<file path="config.mk">
export PLATFORM = asap7
export DESIGN_NAME = tx_frame_buffer_flat
export DESIGN_NICKNAME = d
export VERILOG_FILES = /design/src/rtl/tx_frame_buffer_if.sv /design/src/rtl/tx_frame_buffer.sv /design/src/flat_wrapper.sv
export SDC_FILE = /design/constraint.sdc
export NUM_CORES = 1
export LEC_CHECK = 0
export BUFFER_PORTS_ARGS = -buffer_cell BUFx2_ASAP7_75t_R
export CORE_UTILIZATION = 53
export CORNER = BC
export CTS_BUF_LIST = BUFx4_ASAP7_75t_R BUFx8_ASAP7_75t_R
export DETAILED_ROUTE_END_ITERATION = 8
export GPL_TIMING_DRIVEN = 0
export MAX_ROUTING_LAYER = M5
export PLACE_DENSITY = 0.79
export SKIP_CTS_REPAIR_TIMING = 1
export SYNTH_ARGS = -nofsm -noshare
export SYNTH_HDL_FRONTEND = slang
export SYNTH_SLANG_ARGS = --single-unit
</file>
<file path="constraint.sdc">
# times in ps, capacitances in fF
create_clock -name i_clk -period 189 [get_ports i_clk]
set_input_delay 37.8 -clock i_clk [delete_from_list [all_inputs] [get_ports i_clk]]
set_output_delay 37.8 -clock i_clk [all_outputs]
set_load 3 [all_outputs]
</file>
<file path="src/rtl/tx_frame_buffer_if.sv">
// Handshake and status bundle between the frame producer/consumer side and tx_frame_buffer.
// The master modport is the environment side; the slave modport is the buffer itself.
interface tx_frame_buffer_if #(
    parameter int DATA_W = 8,
    parameter int DEPTH  = 9
);
    logic                      i_start;
    logic [DEPTH*DATA_W-1:0]   i_mat;
    logic                      i_ready;
    logic [DATA_W-1:0]         o_data;
    logic                      o_valid;
    logic                      o_busy;
    logic                      o_done;

    modport master (
        output i_start, i_mat, i_ready,
        input  o_data, o_valid, o_busy, o_done
    );

    modport slave (
        input  i_start, i_mat, i_ready,
        output o_data, o_valid, o_busy, o_done
    );
endinterface

</file>
<file path="src/rtl/tx_frame_buffer.sv">
// Snapshots DEPTH words on a start request and streams [header] body [xor checksum]
// over a valid/ready handshake, with busy and one-cycle done status.
module tx_frame_buffer #(
    parameter int                DATA_W    = 8,
    parameter int                DEPTH     = 9,
    parameter bit                HEADER_EN = 1'b1,
    parameter logic [DATA_W-1:0] HEADER    = DATA_W'(8'hA5),
    parameter bit                CSUM_EN   = 1'b1
) (
    input  logic                 i_clk,
    input  logic                 i_rst,
    tx_frame_buffer_if.slave     bus
);
    localparam int                IDX_W    = (DEPTH > 1) ? $clog2(DEPTH) : 1;
    localparam logic [IDX_W-1:0]  LAST_IDX = IDX_W'(DEPTH - 1);

    typedef enum logic [1:0] {
        IDLE = 2'd0,
        HDR  = 2'd1,
        BODY = 2'd2,
        CSUM = 2'd3
    } state_t;

    state_t                    state_r;
    logic [IDX_W-1:0]          idx_r;
    logic [DEPTH*DATA_W-1:0]   snap_r;
    logic [DATA_W-1:0]         csum_r;
    logic [DATA_W-1:0]         data_r;
    logic                      valid_r;
    logic                      busy_r;
    logic                      done_r;

    logic                      xfer_s;
    logic [IDX_W-1:0]          idx_inc_s;
    logic [DATA_W-1:0]         next_word_s;
    logic [DATA_W-1:0]         csum_next_s;

    function automatic logic [DATA_W-1:0] csum_fold(
        input logic [DATA_W-1:0] acc,
        input logic [DATA_W-1:0] word
    );
        return acc ^ word;
    endfunction

    // Handshake decode and look-ahead of the word that follows the current one.
    always_comb begin
        xfer_s      = valid_r & bus.i_ready;
        idx_inc_s   = idx_r + 1'b1;
        next_word_s = snap_r[idx_inc_s*DATA_W +: DATA_W];
        csum_next_s = csum_fold(csum_r, data_r);
    end

    // Frame sequencer; o_data is preloaded so each word appears the cycle after its predecessor is accepted.
    always_ff @(posedge i_clk) begin
        if (i_rst) begin
            state_r <= IDLE;
            idx_r   <= '0;
            snap_r  <= '0;
            csum_r  <= '0;
            data_r  <= '0;
            valid_r <= 1'b0;
            busy_r  <= 1'b0;
            done_r  <= 1'b0;
        end else begin
            done_r <= 1'b0;
            case (state_r)
                IDLE: begin
                    if (bus.i_start) begin
                        snap_r  <= bus.i_mat;
                        csum_r  <= '0;
                        idx_r   <= '0;
                        valid_r <= 1'b1;
                        busy_r  <= 1'b1;
                        if (HEADER_EN) begin
                            state_r <= HDR;
                            data_r  <= HEADER;
                        end else begin
                            state_r <= BODY;
                            data_r  <= bus.i_mat[DATA_W-1:0];
                        end
                    end else begin
                        data_r  <= '0;
                        valid_r <= 1'b0;
                        busy_r  <= 1'b0;
                    end
                end
                HDR: begin
                    if (xfer_s) begin
                        state_r <= BODY;
                        data_r  <= snap_r[DATA_W-1:0];
                    end
                end
                BODY: begin
                    if (xfer_s) begin
                        csum_r <= csum_next_s;
                        if (idx_r == LAST_IDX) begin
                            if (CSUM_EN) begin
                                state_r <= CSUM;
                                data_r  <= csum_next_s;
                            end else begin
                                state_r <= IDLE;
                                data_r  <= '0;
                                valid_r <= 1'b0;
                                busy_r  <= 1'b0;
                                done_r  <= 1'b1;
                            end
                        end else begin
                            idx_r  <= idx_inc_s;
                            data_r <= next_word_s;
                        end
                    end
                end
                CSUM: begin
                    if (xfer_s) begin
                        state_r <= IDLE;
                        data_r  <= '0;
                        valid_r <= 1'b0;
                        busy_r  <= 1'b0;
                        done_r  <= 1'b1;
                    end
                end
                default: begin
                    state_r <= IDLE;
                    data_r  <= '0;
                    valid_r <= 1'b0;
                    busy_r  <= 1'b0;
                end
            endcase
        end
    end

    assign bus.o_data  = data_r;
    assign bus.o_valid = valid_r;
    assign bus.o_busy  = busy_r;
    assign bus.o_done  = done_r;
endmodule

</file>
<file path="src/flat_wrapper.sv">
// flat-port wrapper written by rule: the top's interface ports become plain ports
module tx_frame_buffer_flat 
#(
    parameter int                DATA_W    = 8,
    parameter int                DEPTH     = 9,
    parameter bit                HEADER_EN = 1'b1,
    parameter logic [DATA_W-1:0] HEADER    = DATA_W'(8'hA5),
    parameter bit                CSUM_EN   = 1'b1
)
  (i_clk, i_rst, bus_i_start, bus_i_mat, bus_i_ready, bus_o_data, bus_o_valid, bus_o_busy, bus_o_done);
  tx_frame_buffer_if #(.DATA_W(DATA_W), .DEPTH(DEPTH)) bus_i ();
  input  logic i_clk;
  input  logic i_rst;
  input wire logic [$bits(bus_i.i_start)-1:0] bus_i_start;
  input wire logic [$bits(bus_i.i_mat)-1:0] bus_i_mat;
  input wire logic [$bits(bus_i.i_ready)-1:0] bus_i_ready;
  output wire logic [$bits(bus_i.o_data)-1:0] bus_o_data;
  output wire logic [$bits(bus_i.o_valid)-1:0] bus_o_valid;
  output wire logic [$bits(bus_i.o_busy)-1:0] bus_o_busy;
  output wire logic [$bits(bus_i.o_done)-1:0] bus_o_done;
  assign bus_i.i_start = bus_i_start;
  assign bus_i.i_mat = bus_i_mat;
  assign bus_i.i_ready = bus_i_ready;
  assign bus_o_data = bus_i.o_data;
  assign bus_o_valid = bus_i.o_valid;
  assign bus_o_busy = bus_i.o_busy;
  assign bus_o_done = bus_i.o_done;
  tx_frame_buffer #(.DATA_W(DATA_W), .DEPTH(DEPTH), .HEADER_EN(HEADER_EN), .HEADER(HEADER), .CSUM_EN(CSUM_EN)) u_core (.i_clk(i_clk), .i_rst(i_rst), .bus(bus_i));
endmodule
</file>
==> results by group, run 1 <==
Clock tree
  – Worst skew pair latency: 50 ps
  – CTS buffer count: 9
  – Clk sink count: 96
  – CTS Root Cell: BUFx4
  – CTS tree: done
  – CTS max path bufs: 2
  – CTS HTree Levels: 3
  – Clk slew on worst S/H paths: around 23 ps

Setup path
  – CP required: 228 ps
  – RR Endpoint: u_core.bus.o_data[2]
  – Worst Path Arrival: between 200 and 250 ps
  – Crit Path Category: flip-flop to flip-flop
  – Worst r2r src: u_core.idx_r[1]
  – R2R setup slack: -0.3 ps
  – CP endpoint kind: flip-flop
  – R2R depth: 7
  – Crit-path max FO: 7
  – Critical Path Start Type: flip-flop

Placement
  – Dpl cells: 728
  – Place WS: -15.2 ps
  – Port Buf Inserts: 85
  – Cell Area, Placed: 81.2 sq um
  – HPWL Detailed: 1300 um
  – Gpl congestion: 0.647

Logic synthesis
  – Most common cell in the netlist: OA211x2
  – Syn Nets: 633
  – Synth Warn #: 1
  – Distinct cells, synth: 29
  – Share of the synthesized area in the top cell type: 0.386
  – Largest area contributor in the netlist: DFFHQNx1
  – Prevailing post-synth register cell: DFFHQNx1
  – Asr flop ratio synth: 0
  – Sequential area share after synthesis: 0.386
  – Most frequent cells after synthesis: OA211x2, DFFHQNx1, NAND2x1
  – Register bit total from synthesis: 96
  – Largest cells by area after synthesis: DFFHQNx1, OA211x2, NAND2x1
  – Syn Area/Cell: 0.130 sq um
  – Mapped Area: 72.5 sq um
  – Cells after synthesis: 557

Power and ir drop
  – Post-layout power: 1.73 mW
  – Peak VDD IR: 7610 uV
  – P_int: ~1.2 mW
  – Pwr Density: 20500 mW/mm^2
  – Sw Pwr: ~0.53 mW
  – Sequential power share: 0.524
  – Logic gate share of total power: 0.236
  – Pleak: around 55 nW
  – Switching Share: 0.304
  – Clock group share of total power: 0.240

Floorplan
  – Initial Utilization: 0.535
  – Width of the die: between 10 and 15 um
  – Die Ht: 13.7 um
  – Top-Level Pins: just under 90
  – Die area: 187 sq um
  – Core ar.: 135 sq um
  – Row count: 43

Layout
  – Final nets: between 700 and 800
  – Share of layout cells above drive strength 1: 0.484
  – Cell area after layout: 84.1 sq um
  – Fin util: 0.621
  – Area grow syn2layout: 16.1%
  – Fin cells: 751
  – Ant diodes: 0

STA
  – Slew @ Worst Pin: 52.5 ps
  – Slew Viols, Final: 0
  – RSZ-0062 raised after global routing: true
  – Worst setup margin: -0.272 ps
  – Fmax: approximately 5.3 GHz
  – Final setup violation count: 1
  – Tcrit/Tclk final: 1.00
  – Period minus WS final: around 190 ps
  – Fin Hold WS: ~4.2 ps
  – Layout Skew: 3.57 ps
  – Final setup TNS: -0.272 ps
  – Slew Limit Headroom: 0.836
  – Final hold vios: 0

Routing
  – Routed vias/inst: 7.55
  – M3 WL: 828 um
  – Final wirelength: approximately 1700 um
  – Total number of vias: 5671
  – Top routing layer in use: M5
  – M2 WL: between 600 and 700 um
  – WL M4: 173 um
  – Antenna-violating nets left: 0
  – Initial drt markers: 166
  – Wire per inst: 2.26 um
  – DRC Markers: 0
  – DRT Pass-1 Iters: 4

Run
  – Max_cap viols: 0

Worst hold path
  – Hold Crit Start: i_rst
  – Worst Hold Class: input pin to flip-flop
  – Hold path cells: 2
  – Worst Hold Path EP: u_core.idx_r[2]

Global routing
  – Grt total ovfl: 0
  – GR Util All Layers: 0.140
  – First-pass GRT wire length: between 2000 and 3000 um
  – Largest net degree at the start of global routing: 17
  – Vias in the first global route: 5254

Status
  – Status: finished with violations
  – Failing checks: setup timing
power by group through the flow:
| stage | logic (mW) | registers [mW] | clock network [mW] |
|---|---|---|---|
| floorplan | 0.320 | 0.923 | 0 |
| global placement | 0.391 | 0.934 | 0 |
| detailed placement | 0.396 | 0.934 | 0 |
| CTS | 0.398 | 0.905 | 0.415 |
| global route | 0.423 | 0.909 | 0.439 |
| finish | 0.408 | 0.906 | 0.415 |
placed cells by master, fill, tap and decap left out, types with 11 or more instances in the layout:
cell,instances
BUFx2,118
BUFx3,11
AOI21x1,19
OR3x1,17
NAND2x1,81
AO21x1,31
OR2x2,11
OA211x2,100
AND3x1,26
AND2x2,15
INVx1,36
DFFHQNx1,95
OA21x2,17
sequential cells by signal (all words and copies together) (netlist names):
signal and cells:
u_core.snap_r 72, u_core.bus.o_data 8, u_core.csum_r 8, u_core.idx_r 4, u_core.state_r 2, u_core.bus.o_done 1
u_core.bus.o_valid 1
critical path: stages (launching register included):
cell and delay [ps]:
DFFHQNx1 40, BUFx6f 19, BUFx12f 15, OR2x2 16
OA211x2 25, OR5x1 37, AO31x2 16, AOI221x1 11
cell type report:
type | instances | area (sq um)
buffer | 52 | 4.90
clock buffer | 9 | 0.919
clock inverter | 7 | 0.569
fill | 686 | 51.3
inverter | 39 | 1.75
multi-input combinational | 370 | 38.7
sequential | 96 | 28.0
tap | 86 | 2.51
timing repair buffer | 92 | 6.82
per-layer routing:
layer	vias to the layer above	track usage
M1	2200	-
M2	3010	0.248
M3	392	0.215
M4	69	0.0298
M5	0	0.0308
M6	0	-
M7	-	-
worst max path at each step:
stage / from / endpoint / slack, ps / cells after the start
floorplan: u_core.idx_r[0] / u_core.bus.o_data[7] / 2 / 6
global placement: u_core.idx_r[0] / u_core.bus.o_data[6] / -14 / 6
detailed placement: u_core.idx_r[0] / u_core.bus.o_data[6] / -15 / 6
CTS: u_core.idx_r[0] / u_core.bus.o_data[6] / -14 / 6
global route: u_core.idx_r[1] / u_core.bus.o_data[2] / -5 / 7
finish: u_core.idx_r[1] / u_core.bus.o_data[2] / -0.3 / 7
cells by family (layout without fill, tap and decap cells):
kind of cell / after synthesis / in the layout / synth area share
simple gates: 178 / 178 / 0.222
xor+xnor: 7 / 7 / 0.0155
compound gates: 185 / 185 / 0.296
flops: 96 / 96 / 0.386
buf+inv: 91 / 199 / 0.0803
(Power assumes the default switching activity.)
==> run 2: changes to the inputs <==
Settings changed: CORE_ASPECT_RATIO set to 0.5.
==> run 2 against run 1 <==
Effect of this change:
- the run still ends with setup timing unresolved
- clock power is 4% higher
- global-route usage is 0.11 points higher
- non-clock buffer count is 2 lower
- wire length is 3.0% higher
- via count is 2.0% higher
- sequential share of layout area is 0.40 points higher
- combinational power hardly changed
- final area is 1.2% lower
- sequential cell count stayed put
- hold slack better by 0.36 ps
- critical path type unchanged
- largest power group unchanged
- highest routed layer unchanged
==> results by group, run 2 (synthesis gave the netlist of run 1 again) <==
Power and ir drop
  – Peak VDD IR: ~8000 uV
  – Pwr Density: 21000 mW/mm^2
  – Pleak: 54.1 nW

Global routing
  – GR Util All Layers: 0.141
  – Grt total ovfl: 0
  – First-pass GRT wire length: 2670 um
  – Largest net degree at the start of global routing: 17
  – Vias in the first global route: a little over 5000

Layout
  – Area of the multi-input gates: 38.7 sq um
  – Top reg by flops: u_core.snap_r
  – Commonest non-fill, non-tap cell in the layout: BUFx2
  – Area grow syn2layout: 14.7%
  – Ant diodes: 0
  – FILL cells: 705
  – FF+latch area: 28.0 sq um
  – Largest register FFs: 72
  – Most frequent cells in the layout: BUFx2, OA211x2, DFFHQNx1
  – Fin util: 0.623
  – Final nets: between 700 and 800
  – Cell area after layout: 83.1 sq um
  – Share of layout cells above drive strength 1: 0.484

Routing
  – Wire per inst: 2.42 um
  – Top routing layer in use: M5
  – M3 WL: 742 um
  – DRC Markers: 0
  – Total number of vias: around 5800
  – Routed vias/inst: 8.00
  – Final wirelength: approximately 1700 um
  – Antenna-violating nets left: 0
  – Initial drt markers: 137
  – M2 WL: 715 um
  – DRT Pass-1 Iters: 4
  – WL M4: roughly 240 um

STA
  – Fin Hold WS: 4.56 ps
  – RSZ-0062 raised after global routing: true
  – Slew Limit Headroom: 0.825
  – Final setup violation count: 4
  – Final hold vios: 0
  – Slew @ Worst Pin: 55.9 ps
  – Fmax: approximately 5.2 GHz
  – Layout Skew: 3.55 ps
  – Worst setup margin: -2.66 ps
  – Slew Viols, Final: 0
  – Period minus WS final: approximately 190 ps
  – Tcrit/Tclk final: 1.01

Clock tree
  – CTS HTree Levels: 3
  – Clk slew on worst S/H paths: around 24 ps
  – Clk sink count: 96
  – CTS buffer count: 9
  – CTS Root Cell: BUFx4
  – CTS max path bufs: 2
  – Worst skew pair latency: 51 ps
  – CTS tree: done

Floorplan
  – Core ar.: approximately 130 sq um
  – Die Ht: 10.3 um
  – Die area: 190 sq um
  – Top-Level Pins: 87
  – Initial Utilization: 0.543
  – Row count: 30
  – Width of the die: roughly 19 um

Setup path
  – Crit Path Category: flip-flop to flip-flop
  – CP endpoint kind: flip-flop
  – Worst Path Arrival: 233 ps
  – Critical Path Start Type: flip-flop
  – CP required: 231 ps
  – Crit-path max FO: 10

Run
  – Max_cap viols: 0

Placement
  – Cell Area, Placed: 80.4 sq um
  – Place WS: -17.6 ps
  – Gpl congestion: a little over 0.7
  – Port Buf Inserts: 85
  – HPWL Detailed: 1320 um

Status
  – Failing checks: setup timing
  – Status: finished with violations

Worst hold path
  – Worst Hold Class: input pin to flip-flop
run 2: changes by cell type in the layout (fill, tap and decap cells not counted):
| cell | change |
|---|---|
| BUFx4f | +2 |
| BUFx2 | -2 |
| INVx2 | -2 |
| INVx4 | +1 |
| BUFx4 | +1 |
| NOR2x2 | +1 |
| BUFx3 | +3 |
| NOR2x1 | -1 |
| BUFx6f | -5 |
run 2: per-layer routing:
layer | up-vias | track usage
M1 | 2196 | -
M2 | 3033 | 0.278
M3 | 480 | 0.183
M4 | 74 | 0.0472
M5 | 0 | 0.0273
M6 | 0 | -
M7 | - | -
run 2: layout make-up:
class	instances	share of cell area
buffer	51	0.0554
clock buffer	10	0.0123
clock inverter	6	0.00649
inverter	39	0.0210
multi-input combinational	370	0.466
sequential	96	0.337
tap	60	0.0210
timing repair buffer	91	0.0810
run 2: power by group:
group          total [mW]  switching (mW)  internal (mW)
sequential          0.905          0.0543          0.851
clock               0.432           0.283          0.149
combinational       0.408           0.195          0.213
total                1.75           0.533           1.21
run 2: worst max-delay path: stages (launching register included):
cell and delay [ps]:
DFFHQNx1 40, BUFx6f 19, BUFx12f 16, BUFx2 23
AND3x1 18, OR5x1 35, AO31x2 17, AOI221x1 11
run 2: worst paths after layout:
check / cells past startpoint / end / startpoint / slack [ps]
worst max-delay path: 7 / u_core.bus.o_data[2] / u_core.idx_r[1] / -3
worst min-delay path: 2 / u_core.snap_r[36] / bus_i_mat[36] / 5
worst max register to register: 7 / u_core.bus.o_data[2] / u_core.idx_r[1] / -3
worst min register to register: 1 / u_core.bus.o_data[7] / u_core.bus.o_data[7] / 45
run 2: per-stage QoR:
stage / instances / TNS (ps) / power, mW
5_1_grt: 723 / -32.6 / 1.78
6_report: 723 / -5.54 / 1.75
2_1_floorplan: 557 / 0 / 1.24
3_5_place_dp: 702 / -356 / 1.33
3_3_place_gp: 702 / -326 / 1.33
4_1_cts: 718 / -216 / 1.74
==> run 3: changes to the inputs <==
Settings changed: CORE_UTILIZATION 53 to 59, PLACE_DENSITY 0.79 to 0.84, TNS_END_PERCENT set to 50.
Clock period 189 ps to 180 ps, I/O delays scaled along.
==> run 3 against run 2 <==
Effect of this change:
- the flow still finishes with violations (setup timing)
- combinational power up 8.6%
- via count grew 2.0%
- power is 9.0% higher
- cell count rose by 0.28%
- critical path type unchanged
- core utilization increased by 9.2 points
- hold slack worse by 3.0 ps
- worst setup slack got worse by 10 ps
- register-to-register slack got worse by 10 ps
- sequential share of layout area shrank 0.48 points
- clock power rose by 17%
- sequential power rose by 5.2%
==> results by group, run 3 (synthesis gave the netlist of run 1 again) <==
Status
  – Status: finished with violations
  – Failing checks: setup timing

Routing
  – Routed vias/inst: around 8
  – DRC Markers: 0
  – Total number of vias: 5896
  – DRT Pass-1 Iters: 4
  – Initial drt markers: 167
  – Final wirelength: 1740 um
  – Antenna-violating nets left: 0
  – Wire per inst: 2.40 um

STA
  – Final hold vios: 0
  – Final setup violation count: 9
  – Slew Limit Headroom: 0.836
  – Layout Skew: 5.04 ps
  – Period minus WS final: 193 ps
  – Slew @ Worst Pin: 52.5 ps
  – Worst setup margin: -13.1 ps
  – Final setup TNS: -76.3 ps
  – Tcrit/Tclk final: 1.07
  – Slew Viols, Final: 0
  – Fmax: 5.18 GHz
  – RSZ-0062 raised after global routing: true

Layout
  – Commonest non-fill, non-tap cell in the layout: BUFx2
  – Ant diodes: 0
  – FILL cells: 592
  – Share of layout cells above drive strength 1: 0.492
  – Area grow syn2layout: 16.4%
  – Fin cells: 725
  – Largest register FFs: 72
  – Top reg by flops: u_core.snap_r
  – Cell area after layout: 84.3 sq um
  – Most frequent cells in the layout: BUFx2, OA211x2, DFFHQNx1
  – Final nets: 740

Placement
  – Gpl congestion: 0.733
  – Dpl cells: 698
  – HPWL Detailed: roughly 1300 um
  – Port Buf Inserts: 85
  – Cell Area, Placed: 80.3 sq um

Power and ir drop
  – Pwr Density: 22600 mW/mm^2
  – Clock group share of total power: 0.266
  – P_int: between 1 and 1.5 mW
  – Sequential power share: 0.501
  – Logic gate share of total power: 0.233
  – Switching Share: 0.311
  – Pleak: approximately 56 nW
  – Sw Pwr: a little under 0.6 mW
  – Peak VDD IR: roughly 6700 uV

Clock tree
  – CTS max path bufs: 2
  – CTS Root Cell: BUFx4
  – Worst skew pair latency: 52 ps
  – CTS buffer count: 9
  – Clk slew on worst S/H paths: 26 ps
  – CTS tree: done
  – CTS HTree Levels: 3
  – Clk sink count: 96

Global routing
  – Grt total ovfl: 0
  – Largest net degree at the start of global routing: 19
  – Vias in the first global route: 5267
  – First-pass GRT wire length: around 2600 um
  – GR Util All Layers: 0.153

Floorplan
  – Top-Level Pins: 87
  – Width of the die: roughly 18 um
  – Core ar.: ~120 sq um
  – Initial Utilization: 0.614
  – Die area: 174 sq um
  – Die Ht: 9.84 um
  – Row count: 28

Setup path
  – CP required: roughly 220 ps
  – CP endpoint kind: flip-flop
  – Critical Path Start Type: flip-flop
  – Worst Path Arrival: 234 ps
  – Crit-path max FO: 7
  – Crit Path Category: flip-flop to flip-flop

Worst hold path
  – Worst Hold Class: input pin to flip-flop

Run
  – Max_cap viols: 0
[run 3: cell types whose count changed in the layout (fill, tap and decap cells not counted), moves of 2 or more]
cell and change:
BUFx2 -2, INVx8 +2, INVx4 -2, BUFx6f +7
BUFx3 +2, INVx3 -2
[run 3: power by group through the flow]
stage	clock, mW	combinational [mW]	sequential [mW]
after global routing	0.527	0.460	0.955
after detailed placement	0	0.418	0.981
after global placement	0	0.414	0.981
after floorplan	0	0.336	0.970
final	0.507	0.443	0.952
after CTS	0.503	0.420	0.950
[run 3: per-stage QoR]
stage,hold WS (ps),power [mW],utilization,setup slack (ps)
4_1_cts,0.133,1.87,0.696,-17.3
2_1_floorplan,42.7,1.31,-,-1.44
3_5_place_dp,45.1,1.40,0.681,-16.3
5_1_grt,0.0813,1.94,0.715,-17.2
6_report,1.61,1.90,0.715,-13.1
3_3_place_gp,44.3,1.40,0.681,-16.5
[run 3: final cells by class]
cell class	count	area, sq um	share of cell area
Buffer	51	4.90	0.0581
Clock inverter	6	0.729	0.00864
Sequential cell	96	28.0	0.332
Tap cell	56	1.63	0.0194
Clock buffer	10	1.09	0.0130
Inverter	39	1.76	0.0209
Multi-Input combinational cell	370	38.8	0.460
Timing Repair Buffer	97	7.38	0.0875
[run 3: path summary, 6_finish.rpt]
| check | from | to | slack, ps | depth (start not counted) |
|---|---|---|---|---|
| max | u_core.idx_r[1] | u_core.bus.o_data[2] | -13 | 7 |
| min | bus_i_mat[62] | u_core.snap_r[62] | 2 | 2 |
| max reg2reg | u_core.idx_r[1] | u_core.bus.o_data[2] | -13 | 7 |
| min reg2reg | u_core.bus.o_data[7] | u_core.bus.o_data[7] | 46 | 1 |
[run 3: critical path: stages, from the launching register on]
cell      delay, ps
DFFHQNx1         40
BUFx6f           19
BUFx12f          15
OR2x2            15
OA211x2          24
OR5x1            38
AO31x2           16
AOI221x1         10
[run 3: layer usage]
layer | track usage | vias to the layer above | routed length, um
M3 | 0.208 | 523 | 745
M1 | - | 2208 | -
M4 | 0.0431 | 73 | 259
M5 | 0.0297 | 0 | 57
M6 | - | 0 | 0
M2 | 0.298 | 3092 | 681
M7 | - | - | 0
